$ cat config.mk
export PLATFORM = ihp-sg13g2
export DESIGN_NAME = pc_redirect_ctrl_flat
export DESIGN_NICKNAME = d
export VERILOG_FILES = /design/src/rtl/pc_redirect_if.sv /design/src/rtl/pc_redirect_ctrl.sv /design/src/flat_wrapper.sv
export SDC_FILE = /design/constraint.sdc
export NUM_CORES = 1
export LEC_CHECK = 0
export BUFFER_PORTS_ARGS = -buffer_cell sg13g2_buf_2
export CORE_ASPECT_RATIO = 0.5
export CORE_MARGIN = 25
export CORE_UTILIZATION = 39
export CTS_CLUSTER_SIZE = 8
export DETAILED_ROUTE_END_ITERATION = 8
export PLACE_DENSITY = 0.68
export SLEW_MARGIN = 15
export SYNTH_ARGS = -nofsm -noshare
export SYNTH_HDL_FRONTEND = slang
export SYNTH_SLANG_ARGS = --single-unit
$ cat constraint.sdc
create_clock -name clk -period 2.1 [get_ports clk]
set_input_delay 0.42 -clock clk [delete_from_list [all_inputs] [get_ports clk]]
set_output_delay 0.42 -clock clk [all_outputs]
set_load 0.02 [all_outputs]
$ cat src/rtl/pc_redirect_if.sv
// Fetch-PC control bundle between the hazard/execute/fetch logic and pc_redirect_ctrl.
// The master side requests redirects and stalls; the slave side owns the fetch PC.
interface pc_redirect_if #(
   parameter int unsigned WordSize = 32
);
   logic                stall;
   logic                fetch_ready;
   logic                redir_valid;
   logic [WordSize-1:0] redir_addr;
   logic                trap_ack;
   logic [WordSize-1:0] pc;
   logic                fetch_valid;
   logic                flush;
   logic                trap_valid;
   logic [WordSize-1:0] trap_addr;

   modport master (
      output stall, fetch_ready, redir_valid, redir_addr, trap_ack,
      input  pc, fetch_valid, flush, trap_valid, trap_addr
   );

   modport slave (
      input  stall, fetch_ready, redir_valid, redir_addr, trap_ack,
      output pc, fetch_valid, flush, trap_valid, trap_addr
   );
endinterface

$ cat src/rtl/pc_redirect_ctrl.sv
// Architectural fetch-PC owner: sequential fetch, branch/jump redirects with a timed
// flush window, and a held trap for misaligned redirect targets.
module pc_redirect_ctrl #(
   parameter int unsigned         WordSize    = 32,
   parameter logic [WordSize-1:0] ResetVector = '0,
   parameter logic [WordSize-1:0] TrapVector  = WordSize'(32'h0000_0100),
   parameter int unsigned         FlushCycles = 2
) (
   input logic          clk,
   input logic          rst,
   pc_redirect_if.slave bus
);
   typedef enum logic [1:0] {RUN = 2'd0, FLUSH = 2'd1, TRAP = 2'd2} state_e;

   localparam logic [3:0]          CntReload = 4'(FlushCycles - 1);
   localparam logic [WordSize-1:0] PcStep    = WordSize'(4);

   state_e              state_q, state_d;
   logic [WordSize-1:0] pc_q, pc_d;
   logic [WordSize-1:0] trap_addr_q, trap_addr_d;
   logic                flush_q, flush_d;
   logic                trap_valid_q, trap_valid_d;
   logic [3:0]          cnt_q, cnt_d;
   logic                redir_ok;
   logic                redir_bad;
   logic                fetch_valid;

   assign redir_ok  = bus.redir_valid & (bus.redir_addr[1:0] == 2'b00);
   assign redir_bad = bus.redir_valid & (bus.redir_addr[1:0] != 2'b00);

   always_ff @(posedge clk or posedge rst) begin
      if (rst) begin
         state_q      <= RUN;
         pc_q         <= ResetVector;
         flush_q      <= 1'b0;
         trap_valid_q <= 1'b0;
         trap_addr_q  <= '0;
         cnt_q        <= '0;
      end else begin
         state_q      <= state_d;
         pc_q         <= pc_d;
         flush_q      <= flush_d;
         trap_valid_q <= trap_valid_d;
         trap_addr_q  <= trap_addr_d;
         cnt_q        <= cnt_d;
      end
   end

   always_comb begin
      state_d = state_q;
      case (state_q)
         RUN, FLUSH: begin
            if (redir_bad) begin
               state_d = TRAP;
            end else if (redir_ok) begin
               state_d = FLUSH;
            end else if ((state_q == FLUSH) && (cnt_q == 4'd0)) begin
               state_d = RUN;
            end
         end
         TRAP: begin
            if (bus.trap_ack) begin
               state_d = RUN;
            end
         end
         default: state_d = RUN;
      endcase
   end

   // flush_d defaults low so the trap entry pulse and the window end drop it cleanly.
   always_comb begin
      pc_d         = pc_q;
      flush_d      = 1'b0;
      trap_valid_d = trap_valid_q;
      trap_addr_d  = trap_addr_q;
      cnt_d        = cnt_q;
      fetch_valid  = (state_q == RUN) & ~bus.stall;
      case (state_q)
         RUN, FLUSH: begin
            if (redir_ok) begin
               pc_d    = bus.redir_addr;
               flush_d = 1'b1;
               cnt_d   = CntReload;
            end else if (redir_bad) begin
               trap_valid_d = 1'b1;
               trap_addr_d  = bus.redir_addr;
               flush_d      = 1'b1;
            end else if (state_q == FLUSH) begin
               if (cnt_q != 4'd0) begin
                  cnt_d   = cnt_q - 4'd1;
                  flush_d = 1'b1;
               end
            end else if (fetch_valid & bus.fetch_ready) begin
               pc_d = pc_q + PcStep;
            end
         end
         TRAP: begin
            if (bus.trap_ack) begin
               pc_d         = TrapVector;
               trap_valid_d = 1'b0;
            end
         end
         default: ;
      endcase
   end

   assign bus.pc          = pc_q;
   assign bus.fetch_valid = fetch_valid;
   assign bus.flush       = flush_q;
   assign bus.trap_valid  = trap_valid_q;
   assign bus.trap_addr   = trap_addr_q;
endmodule

$ cat src/flat_wrapper.sv
// flat-port wrapper written by rule: the top's interface ports become plain ports
module pc_redirect_ctrl_flat 
#(
   parameter int unsigned         WordSize    = 32,
   parameter logic [WordSize-1:0] ResetVector = '0,
   parameter logic [WordSize-1:0] TrapVector  = WordSize'(32'h0000_0100),
   parameter int unsigned         FlushCycles = 2
)
  (clk, rst, bus_stall, bus_fetch_ready, bus_redir_valid, bus_redir_addr, bus_trap_ack, bus_pc, bus_fetch_valid, bus_flush, bus_trap_valid, bus_trap_addr);
  pc_redirect_if #(.WordSize(WordSize)) bus_i ();
  input logic clk;
  input logic rst;
  input wire logic [$bits(bus_i.stall)-1:0] bus_stall;
  input wire logic [$bits(bus_i.fetch_ready)-1:0] bus_fetch_ready;
  input wire logic [$bits(bus_i.redir_valid)-1:0] bus_redir_valid;
  input wire logic [$bits(bus_i.redir_addr)-1:0] bus_redir_addr;
  input wire logic [$bits(bus_i.trap_ack)-1:0] bus_trap_ack;
  output wire logic [$bits(bus_i.pc)-1:0] bus_pc;
  output wire logic [$bits(bus_i.fetch_valid)-1:0] bus_fetch_valid;
  output wire logic [$bits(bus_i.flush)-1:0] bus_flush;
  output wire logic [$bits(bus_i.trap_valid)-1:0] bus_trap_valid;
  output wire logic [$bits(bus_i.trap_addr)-1:0] bus_trap_addr;
  assign bus_i.stall = bus_stall;
  assign bus_i.fetch_ready = bus_fetch_ready;
  assign bus_i.redir_valid = bus_redir_valid;
  assign bus_i.redir_addr = bus_redir_addr;
  assign bus_i.trap_ack = bus_trap_ack;
  assign bus_pc = bus_i.pc;
  assign bus_fetch_valid = bus_i.fetch_valid;
  assign bus_flush = bus_i.flush;
  assign bus_trap_valid = bus_i.trap_valid;
  assign bus_trap_addr = bus_i.trap_addr;
  pc_redirect_ctrl #(.WordSize(WordSize), .ResetVector(ResetVector), .TrapVector(TrapVector), .FlushCycles(FlushCycles)) u_core (.clk(clk), .rst(rst), .bus(bus_i));
endmodule
# After elaboration in Yosys (flattened, before gate mapping)
# Cells that the tools add are included.
# totals
reg_bits	72
in_bits	38
elab_cells	63
# classes
add_sub_neg	2
eq_ne	10
n_mux	24
n_bitwise	6
n_reduce_logical	15
# ops
cell	n
two-way mux 32 bit	5
one-hot mux 32 bit (2 select lines)	1
adder 32 x 3 -> 32 bit (second input constant)	1
two-way mux 4 bit	4
two-way mux 1 bit	8
two-way mux 2 bit	4
AND reduction 4 bit	2
nonzero test 2 bit	4
!= test 3 x 2 -> 1 bit (second input constant)	2
AND reduction 5 bit	1
bitwise AND 1 bit	4
logical NOT 2 bit	2
logical NOT 4 bit	1
!= test 2 x 1 -> 1 bit (second input constant)	2
!= test 2 bit (second input constant)	2
!= test 4 x 1 -> 1 bit (second input constant)	1
one-hot mux 2 bit (2 select lines)	1
nonzero test 4 bit	1
subtractor 4 x 1 -> 4 bit (second input constant)	1
!= test 3 x 1 -> 1 bit (second input constant)	1
AND reduction 3 bit	1
== test 2 x 1 -> 1 bit (second input constant)	1
== test 2 bit (second input constant)	1
NOT 1 bit	2
other kinds (4)	4

# Longest topological paths before layout
# Gate-level depths: netlist of run 1.
# depth
ltp_word	8
ltp_mapped	8
mapped_depth_nobuf	5

# Worst setup path after synthesis of run 1
# Ideal clock, no wire load.
# synth_path
path_type	in2reg
from	input bus_stall
to	register u_core.pc_q[28], in the netlist u_core.bus.pc[28]
setup_ns	0.127
t_arrival_ns	1.441
required_time_ns	1.973
slack_ns	0.532
stages	8
path_buffers	3
cell_sequence	nor3_1 and2_1 buf_1 a221oi_1 buf_1 buf_1 a221oi_1 nand3_1
# synth_via
elab_chain_len	5
# synth_rtl
item	line_no	rtl
start, declared	flat_wrapper.sv:13	input wire logic [$bits(bus_i.stall)-1:0] bus_stall;
NOT 1 bit	pc_redirect_ctrl.sv:77	fetch_valid = (state_q == RUN) & ~bus.stall;
bitwise AND 1 bit	pc_redirect_ctrl.sv:77	
bitwise AND 1 bit	pc_redirect_ctrl.sv:93	end else if (fetch_valid & bus.fetch_ready) begin
!= test 3 x 1 -> 1 bit (no line)	--	
AND reduction 5 bit (no line)	--	
end signal, assigned	pc_redirect_ctrl.sv:34	pc_q <= ResetVector;
end signal, assigned	pc_redirect_ctrl.sv:41	pc_q <= pc_d;
end, declared	pc_redirect_ctrl.sv:19	logic [WordSize-1:0] pc_q, pc_d;
# No other way between the ends.
# A chain may end at the register's enable or synchronous reset.

# Final worst setup path of run 1
# layout_path
from	register u_core.state_q[0]
to	register u_core.pc_q[6], in the netlist u_core.bus.pc[6]
# layout_via
elab_chain_len	5
word_cells_on_any_way	13
cone_classes	eq/ne (6); mux (1); bitwise (2); reduce/logical (4)
# layout_rtl
item	line_no	rtl
start, declared	pc_redirect_ctrl.sv:18	state_e state_q, state_d;
start signal, assigned	pc_redirect_ctrl.sv:40	state_q <= state_d;
logical NOT 2 bit	pc_redirect_ctrl.sv:77, pc_redirect_ctrl.sv:78	
bitwise AND 1 bit	pc_redirect_ctrl.sv:77	
bitwise AND 1 bit	pc_redirect_ctrl.sv:93	
!= test 3 x 1 -> 1 bit (no line)	--	
AND reduction 5 bit (no line)	--	
# Several ways; a longest one is shown, not always the timed one.

==> out/summary.txt, run 1 <==
Commonest non-fill, non-tap cells in the layout -> 106 x buf_2, 70 x dfrbpq_1, 35 x o21ai_1, 35 x buf_1, 34 x mux2_1
Unique masters post-synth -> 28
Num CTS Buffers -> 17
Final WL -> 15450 µm
Largest area contributor in the netlist -> dfrbpq_1
Post-CTS Setup Repair Bufs -> 0
Worst-Skew Late Latency -> 290 ps
Syn Area/Cell -> 17.67 µm²
Final antenna-violating net count -> 0
DIE WIDTH -> 231.9 µm
Pre-antenna DRT Iters -> 4
1st-iter DRT viols -> 256
Clk slew on worst S/H paths -> 30 ps
Relative slew margins -> 71.87%
Most common cell after layout, fill and taps aside -> buf_2
Setup crit start kind -> register
Total Power -> 4.970 mW
Register area share after synthesis -> 53.17%
Final setup violation count -> 0
Layout Cells excl Fill -> 512
Netlist Area Pre-Place -> 6450 µm²
WP data required -> 2260 ps
CTS H-Tree Depth -> 4
Post-synth top area share -> 53.17%
Setup tns final -> 0 ps
Clock Path Buffers -> 2
ANT cells -> 0
CTS tree -> done
Peak VDD IR -> 28.42 mV
CP endpoint kind -> register
Pins Over Slew Limit -> 0
Clock Skew -> 3.813 ps
Clock Root Buffer -> buf_8
GRT Total Usage -> 6.273%
P&R area growth vs syn -> 28.95%
First-pass GRT wire length -> 23180 µm
Die Ht -> 140.9 µm
WP data arrival -> 1760 ps
Fin nets -> 542
Post-CTS resize count -> 0
Minimum clock period -> 1595 ps
Finished Cell Area -> 8317 µm²
Detailed Place HPWL -> 12310 µm
Dpl cell area -> 7513 µm²
Total Die Area -> 32680 µm²
Taps Inserted -> 0
Main area contributors after synthesis -> dfrbpq_1 53%, mux2_1 9.6%, o21ai_1 4.9%, nand3_1 3.5%, a21oi_1 3.0%
Core area -> 15730 µm²
Dpl ws -> 316.6 ps
Final Hold Vio Count -> 0
Hold Crit Class -> reg2reg
Final worst slack -> 505.3 ps
CTS Sinks -> 70
Initial antenna violation count -> 0
RSZ-0062 raised after global routing -> no
Largest net degree at the start of global routing -> 17
Vias in the first global route -> 3199
Final RePlAce weighted congestion -> 0.4961
DRC errors left -> 0
Violated checks -> fanout limit
Layout cell share with drive strength beyond 1 -> 24.80%
P per Cell Area -> 597.5 nW/µm²
Port bufs -> 102
Pleak -> 518.9 nW
Row cnt -> 23
Inst Count DP -> 485
Critical Path Fanout Max -> 8
Post-Syn Instances -> 365
Drt wl/cell -> 30.18 µm
Worst-Margin Slew -> 705.3 ps
I/O pins -> 105
DR vias -> 3213
Critical path class -> reg2reg
Vias/cell -> 6.275
Max-fanout violation count -> 1
Max Fclk -> 627.1 MHz
Flops & latches, synth -> 70
Fin crit share -> 75.94%
Starting Density -> 41.00%
Max_cap viols -> 0
Yosys Warn Count -> 1
Status -> finished with violations
Overflow after GRT -> 0
CTS Hold Buffers Added -> 0
-- per-stage QoR --
stage / util [%] / hold WS (ps)
3_5_place_dp: 47.76 / 269.2
4_1_cts: 52.87 / 278.8
2_1_floorplan: - / 256.2
3_3_place_gp: 47.76 / 268.9
6_report: 52.87 / 274.3
5_1_grt: 52.87 / 291.6
-- cells in the mapped netlist (all sizes together) --
master,count
nand2b,2
and2,8
nor4,7
inv,15
and4,2
mux2,34
or2,5
tielo,1
a221oi,3
dfrbpq,70
nor2b,5
or3,5
or4,2
buf,24
nand3b,5
a22oi,17
a21oi,21
nand2,21
nand3,25
nor3,9
o21ai,35
and3,3
nor2,25
a21o,4
nand4,17
-- metal layers --
| layer | wire, µm | vias to the layer above | track usage (%) | part of all wire, % |
|---|---|---|---|---|
| Metal5 | 0 | - | 0 | 0 |
| Metal4 | 529 | 0 | 0 | 3.4 |
| Metal3 | 6437 | 89 | 9.340 | 42 |
| Metal2 | 8483 | 1466 | 16.65 | 55 |
| Metal1 | - | 1658 | - | - |
-- worst paths after layout --
check	start	end	slack, ps	cells past startpoint
max	u_core.state_q[0]	u_core.bus.pc[6]	510	7
min	u_core.cnt_q[3]	u_core.cnt_q[3]	270	1
max reg2reg	u_core.state_q[0]	u_core.bus.pc[6]	510	7
min reg2reg	u_core.cnt_q[3]	u_core.cnt_q[3]	270	1
max in group asynchronous	rst	u_core.bus.trap_addr[25]	1160	4
min in group asynchronous	rst	u_core.bus.trap_addr[1]	460	2
-- area by class of cell --
| class | count | area [µm²] |
|---|---|---|
| Clock buffer | 17 | 749.3 |
| Clock inverter | 10 | 54.43 |
| Tie cell | 2 | 14.52 |
| Timing Repair Buffer | 143 | 1254 |
| Fill cell | 890 | 7415 |
| Sequential cell | 70 | 3429 |
| Multi-Input combinational cell | 255 | 2734 |
| Inverter | 15 | 81.65 |
-- sequential cells by signal, indices dropped and copies added, names as in the netlist --
register / flops
u_core.state_q: 2
u_core.bus.pc: 30
u_core.bus.trap_addr: 32
u_core.cnt_q: 4
u_core.bus.flush: 1
u_core.bus.trap_valid: 1
-- kinds of logic after synthesis --
family / after synthesis / share of synthesized area (%)
AO/OA/AOI/OAI: 80 / 12.20
AND/OR/NAND/NOR: 141 / 20.62
flip-flops: 70 / 53.17
buffers and inverters: 39 / 4.332
other: 1 / 0.1125
multiplexers: 34 / 9.565
-- power by group --
part	switching, mW	internal, mW	total (mW)
logic	0.524	0.399	0.922
registers	0.200	2.22	2.42
clock network	0.474	1.15	1.63
total	1.20	3.77	4.97
-- critical path, stage by stage, from the launching register on --
cell      delay (ps)
dfrbpq_1         250
nor3_1           100
and2_1           180
a221oi_1         490
buf_8            230
buf_2            100
o21ai_1           70
o21ai_1           50
Power figures use the tool's default switching activity.
==> inputs of run 2 (changes only) <==
==> constraint.sdc (replaced) <==
create_clock -name clk -period 1.64 [get_ports clk]
set_input_delay 0.328 -clock clk [delete_from_list [all_inputs] [get_ports clk]]
set_output_delay 0.328 -clock clk [all_outputs]
set_load 0.02 [all_outputs]
==> run 2 against run 1 <==
Compared with the run above: the flow still finishes with violations (fanout limit); flip-flop and latch count stayed put; via count is 1.2% lower; global-route usage fell by 0.097 points; first-iteration DRC count decreased by 25%; routed wire length is 1.6% lower; sequential share of layout area shrank 0.23 points; final area increased by 0.57%; sequential power increased by 28%; critical endpoint is now u_core.bus.pc[13]; largest power group unchanged.
==> out/summary.txt, run 2 (synthesis gave the netlist of run 1 again) <==
Overflow after GRT -> 0 (unchanged)
Detailed Place HPWL -> 12020 µm (was 12310 µm)
Violated checks -> fanout limit (unchanged)
1st-iter DRT viols -> 192 (was 256)
Initial antenna violation count -> 0 (unchanged)
Clock Path Buffers -> 2 (unchanged)
Post-CTS resize count -> 0 (unchanged)
Status -> finished with violations (unchanged)
Vias in the first global route -> 3242 (was 3199)
Metal4 WL post-DR -> 526 µm (was 529 µm)
P&R area growth vs syn -> 29.68% (was 28.95%)
First-pass GRT wire length -> 22700 µm (was 23180 µm)
Post-CTS Setup Repair Bufs -> 0 (unchanged)
DRT Metal2 WL -> 8280 µm (was 8483 µm)
Final RePlAce weighted congestion -> 0.4935 (was 0.4961)
CTS Hold Buffers Added -> 0 (unchanged)
Layout Cells excl Fill -> 516 (was 512)
Max Fclk -> 693.1 MHz (was 627.1 MHz)
Critical Path Fanout Max -> 8 (unchanged)
Layout cell share with drive strength beyond 1 -> 25.97% (was 24.80%)
Starting Density -> 41.00% (unchanged)
Max-fanout violation count -> 1 (unchanged)
Final setup violation count -> 0 (unchanged)
Port bufs -> 102 (unchanged)
WL Metal3 -> 6378 µm (was 6437 µm)
Core area -> 15730 µm² (unchanged)
Inst Count DP -> 489 (was 485)
Worst-Margin Slew -> 456.9 ps (was 705.3 ps)
Finished Cell Area -> 8364 µm² (was 8317 µm²)
DRC errors left -> 0 (unchanged)
ANT cells -> 0 (unchanged)
Pins Over Slew Limit -> 0 (unchanged)
Peak VDD IR -> 7.020 mV (was 28.42 mV)
Num CTS Buffers -> 17 (unchanged)
GRT Total Usage -> 6.176% (was 6.273%)
Total Power -> 6.358 mW (was 4.970 mW)
DIE WIDTH -> 231.9 µm (unchanged)
Taps Inserted -> 0 (unchanged)
DR vias -> 3176 (was 3213)
Dpl cell area -> 7561 µm² (was 7513 µm²)
CTS tree -> done (unchanged)
Worst-Skew Late Latency -> 300 ps (was 290 ps)
Most common cell after layout, fill and taps aside -> buf_2 (unchanged)
Pre-antenna DRT Iters -> 5 (was 4)
Clock Skew -> 10.44 ps (was 3.813 ps)
Commonest non-fill, non-tap cells in the layout -> 111 x buf_2, 70 x dfrbpq_1, 35 x o21ai_1, 34 x mux2_1, 33 x buf_1 (was 106 x buf_2, 70 x dfrbpq_1, 35 x o21ai_1, 35 x buf_1, 34 x mux2_1)
Clock Root Buffer -> buf_8 (unchanged)
Fin crit share -> 87.98% (was 75.94%)
Clk slew on worst S/H paths -> 30 ps (about the same)
Die Ht -> 140.9 µm (unchanged)
Final antenna-violating net count -> 0 (unchanged)
Drt wl/cell -> 29.45 µm (was 30.18 µm)
Critical path class -> reg2reg (unchanged)
RSZ-0062 raised after global routing -> no (unchanged)
Setup tns final -> 0 ps (unchanged)
Max reg flops -> 32 (unchanged)
Final Hold Vio Count -> 0 (unchanged)
Final WL -> 15200 µm (was 15450 µm)
Minimum clock period -> 1443 ps (was 1595 ps)
Relative slew margins -> 81.78% (was 71.87%)
CTS H-Tree Depth -> 4 (unchanged)
Total Die Area -> 32680 µm² (unchanged)
Max_cap viols -> 0 (unchanged)
Largest net degree at the start of global routing -> 17 (unchanged)
Vias/cell -> 6.155 (was 6.275)
Hold Crit Class -> in2reg (was reg2reg)
WP data arrival -> 1610 ps (was 1760 ps)
CTS Sinks -> 70 (unchanged)
Row cnt -> 23 (unchanged)
Pleak -> 515.3 nW (was 518.9 nW)
I/O pins -> 105 (unchanged)
P per Cell Area -> 760.2 nW/µm² (was 597.5 nW/µm²)
CP endpoint kind -> register (unchanged)
WP data required -> 1810 ps (was 2260 ps)
Setup crit start kind -> register (unchanged)
Fin nets -> 546 (was 542)
## run 2: cell types whose count changed in the layout (fill, tap and decap cells not counted)
cell | previous run | this run
inv_1 | 25 | 24
inv_2 | 0 | 1
buf_1 | 35 | 33
buf_4 | 1 | 2
buf_2 | 106 | 111
## run 2: worst paths after layout
| path | startpoint | to | slack [ps] | depth (start not counted) |
|---|---|---|---|---|
| worst max-delay path | u_core.bus.pc[3] | u_core.bus.pc[13] | 200 | 6 |
| worst min-delay path | bus_redir_addr[15] | u_core.bus.pc[15] | 220 | 3 |
| worst max register to register | u_core.bus.pc[3] | u_core.bus.pc[13] | 200 | 6 |
| worst min register to register | u_core.cnt_q[3] | u_core.cnt_q[3] | 280 | 1 |
| max in group asynchronous | rst | u_core.bus.pc[18] | 860 | 4 |
| min in group asynchronous | rst | u_core.bus.pc[6] | 350 | 2 |
## run 2: cell type report
cell class / count / area, µm²
Multi-Input combinational cell: 255 / 2734
Fill cell: 885 / 7368
Sequential cell: 70 / 3429
Timing Repair Buffer: 147 / 1299
Tie cell: 2 / 14.52
Inverter: 15 / 83.46
Clock inverter: 10 / 54.43
Clock buffer: 17 / 749.3
## run 2: critical path, stage by stage, from the launching register on
cell,delay (ps)
dfrbpq_1,250
nand4_1,120
buf_1,170
nor4_1,430
a21oi_1,150
o21ai_1,110
nand3_1,90
## run 2: stage by stage
| stage | hold slack (ps) | setup WS, ps | utilization (%) |
|---|---|---|---|
| detailed placement | 272.2 | 197.1 | 48.06 |
| floorplan | 256.2 | 163.9 | - |
| global placement | 270.5 | 231.5 | 48.06 |
| CTS | 202.3 | 202.2 | 53.17 |
| finish | 218.0 | 197.1 | 53.17 |
| global route | 187.9 | 63.20 | 53.17 |
## run 2: per-layer routing
metal	GRT usage, %	vias up	part of all wire (%)
Metal1	-	1668	-
Metal2	15.68	1430	54
Metal3	9.651	76	42
Metal4	0.1221	2	3.5
Metal5	0	-	0.079
## run 2: report_power, final
group          switching (mW)  internal (mW)
Clock                   0.613           1.48
Sequential              0.255           2.84
Combinational           0.658          0.513
==> inputs of run 3 (changes only) <==
--- a/config.mk
+++ b/config.mk
@@ -12,6 +12,7 @@
 export CTS_CLUSTER_SIZE = 8
 export DETAILED_ROUTE_END_ITERATION = 8
 export PLACE_DENSITY = 0.68
+export RECOVER_POWER = 100
 export SLEW_MARGIN = 15
 export SYNTH_ARGS = -nofsm -noshare
 export SYNTH_HDL_FRONTEND = slang
==> run 3 against run 2 <==
Compared with the run above: the run still ends with fanout limit unresolved; worst setup slack worse by 40 ps; sequential share of layout area is 0.78 points higher; critical path type unchanged; via count is 0.22% lower; utilization is 0.99 points lower; non-clock buffer count stayed put; register-to-register slack worse by 40 ps; flip-flop and latch count stayed put; fmax is 2.7% lower; clock-buffer cell count stayed put; final area is 1.9% lower.
==> out/summary.txt, run 3 (synthesis gave the netlist of run 1 again) <==
Critical Path Fanout Max -> 8 (unchanged)
Post-CTS Setup Repair Bufs -> 0 (unchanged)
Most common cell after layout, fill and taps aside -> buf_1 (was buf_2)
Vias in the first global route -> 3242 (unchanged)
Worst-Skew Late Latency -> 300 ps (about the same)
Worst-Margin Slew -> 457.8 ps (was 456.9 ps)
CP endpoint kind -> register (unchanged)
Row cnt -> 23 (unchanged)
Critical path class -> reg2reg (unchanged)
Max reg flops -> 32 (unchanged)
Overflow after GRT -> 0 (unchanged)
Hold Crit Class -> in2reg (unchanged)
Violated checks -> fanout limit (unchanged)
DRC errors left -> 0 (unchanged)
Relative slew margins -> 81.74% (was 81.78%)
Post-CTS resize count -> 0 (unchanged)
GRT Total Usage -> 6.176% (unchanged)
P&R area growth vs syn -> 27.26% (was 29.68%)
Hold WS -> 220.1 ps (was 218.0 ps)
Clk slew on worst S/H paths -> 30 ps (about the same)
CTS tree -> done (unchanged)
WP data required -> 1800 ps (was 1810 ps)
Layout cell share with drive strength beyond 1 -> 11.43% (was 25.97%)
Clock Path Buffers -> 2 (unchanged)
Final Hold Vio Count -> 0 (unchanged)
CTS Sinks -> 70 (unchanged)
Commonest non-fill, non-tap cells in the layout -> 106 x buf_1, 70 x dfrbpq_1, 40 x buf_2, 35 x o21ai_1, 34 x mux2_1 (was 111 x buf_2, 70 x dfrbpq_1, 35 x o21ai_1, 34 x mux2_1, 33 x buf_1)
Final antenna-violating net count -> 0 (unchanged)
Total Power -> 6.269 mW (was 6.358 mW)
DR vias -> 3169 (was 3176)
Drt wl/cell -> 29.31 µm (was 29.45 µm)
I/O pins -> 105 (unchanged)
1st-iter DRT viols -> 193 (was 192)
WP data arrival -> 1650 ps (was 1610 ps)
Pre-antenna DRT Iters -> 4 (was 5)
P per Cell Area -> 763.8 nW/µm² (was 760.2 nW/µm²)
Num CTS Buffers -> 17 (unchanged)
DIE WIDTH -> 231.9 µm (unchanged)
Starting Density -> 41.00% (unchanged)
Peak VDD IR -> 6.431 mV (was 7.020 mV)
CTS H-Tree Depth -> 4 (unchanged)
Port bufs -> 102 (unchanged)
Minimum clock period -> 1483 ps (was 1443 ps)
RR Startpoint -> u_core.bus.pc[3] (unchanged)
Fin crit share -> 90.44% (was 87.98%)
Hold Crit Start -> bus_redir_addr[15] (unchanged)
Status -> finished with violations (unchanged)
Detailed Place HPWL -> 12020 µm (unchanged)
Pleak -> 515.8 nW (was 515.3 nW)
Final WL -> 15130 µm (was 15200 µm)
Clock Root Buffer -> buf_8 (unchanged)
Max Fclk -> 674.2 MHz (was 693.1 MHz)
Setup crit start kind -> register (unchanged)
Max-fanout violation count -> 1 (unchanged)
Clock Skew -> 10.71 ps (was 10.44 ps)
Initial antenna violation count -> 0 (unchanged)
Fin nets -> 546 (unchanged)
Final RePlAce weighted congestion -> 0.4935 (unchanged)
Vias/cell -> 6.141 (was 6.155)
Pins Over Slew Limit -> 0 (unchanged)
CTS Hold Buffers Added -> 0 (unchanged)
Final setup violation count -> 0 (unchanged)
Taps Inserted -> 0 (unchanged)
Max_cap viols -> 0 (unchanged)
Total Die Area -> 32680 µm² (unchanged)
Largest net degree at the start of global routing -> 17 (unchanged)
Die Ht -> 140.9 µm (unchanged)
First-pass GRT wire length -> 22700 µm (unchanged)
Setup tns final -> 0 ps (unchanged)
RSZ-0062 raised after global routing -> no (unchanged)
Core area -> 15730 µm² (unchanged)
Setup crit start -> u_core.bus.pc[3] (unchanged)
ANT cells -> 0 (unchanged)
==> run 3: cell count changes in the layout (fill, tap and decap cells not counted) <==
cell	delta
buf_1	+73
buf_2	-71
buf_4	-2
inv_1	+1
inv_2	-1
nor4_1	+1
nor4_2	-1
==> run 3: stage by stage <==
stage / setup WS, ps / util, % / instances / cell area, µm²
floorplan: 163.9 / - / 366 / 6459
global placement: 231.5 / 48.06 / 489 / 7561
detailed placement: 197.1 / 48.06 / 489 / 7561
CTS: 202.2 / 53.17 / 516 / 8364
global route: 49.27 / 52.17 / 516 / 8208
finish: 156.7 / 52.17 / 516 / 8208
==> run 3: final timing paths <==
kind / slack [ps] / to / depth (start not counted)
max in group asynchronous: 670 / u_core.bus.pc[18] / 4
setup / recovery: 160 / u_core.bus.pc[20] / 7
hold reg to reg: 280 / u_core.cnt_q[3] / 1
hold / removal: 220 / u_core.bus.pc[15] / 3
setup reg to reg: 160 / u_core.bus.pc[20] / 7
min in group asynchronous: 460 / u_core.bus.pc[6] / 2
==> run 3: final cells by class <==
type | instances | area (µm²)
clock buffer | 17 | 749.3
clock inverter | 10 | 54.43
fill | 916 | 7524
inverter | 15 | 81.65
multi-input combinational | 255 | 2723
sequential | 70 | 3429
tie | 2 | 14.52
timing repair buffer | 147 | 1156
==> run 3: routing by layer <==
layer   wire length (µm)  part of all wire [%]  up-vias  global-route usage [%]
Metal1                 -                     -     1668                       -
Metal2              8393                    55     1434                   15.68
Metal3              6363                    42       65                   9.651
Metal4               357                   2.4        2                  0.1221
Metal5                12                 0.079        -                       0
==> run 3: report_power, final <==
part	switching [mW]	internal (mW)
combinational	0.660	0.430
clock	0.610	1.48
sequential	0.250	2.84
total	1.52	4.75
==> run 3: worst max-delay path: stages, from the launching register on <==
cell      delay (ps)
dfrbpq_1         250
nand4_1          120
buf_1            160
nor4_1           290
buf_1            220
and4_1           210
a22oi_1           60
o21ai_1           50
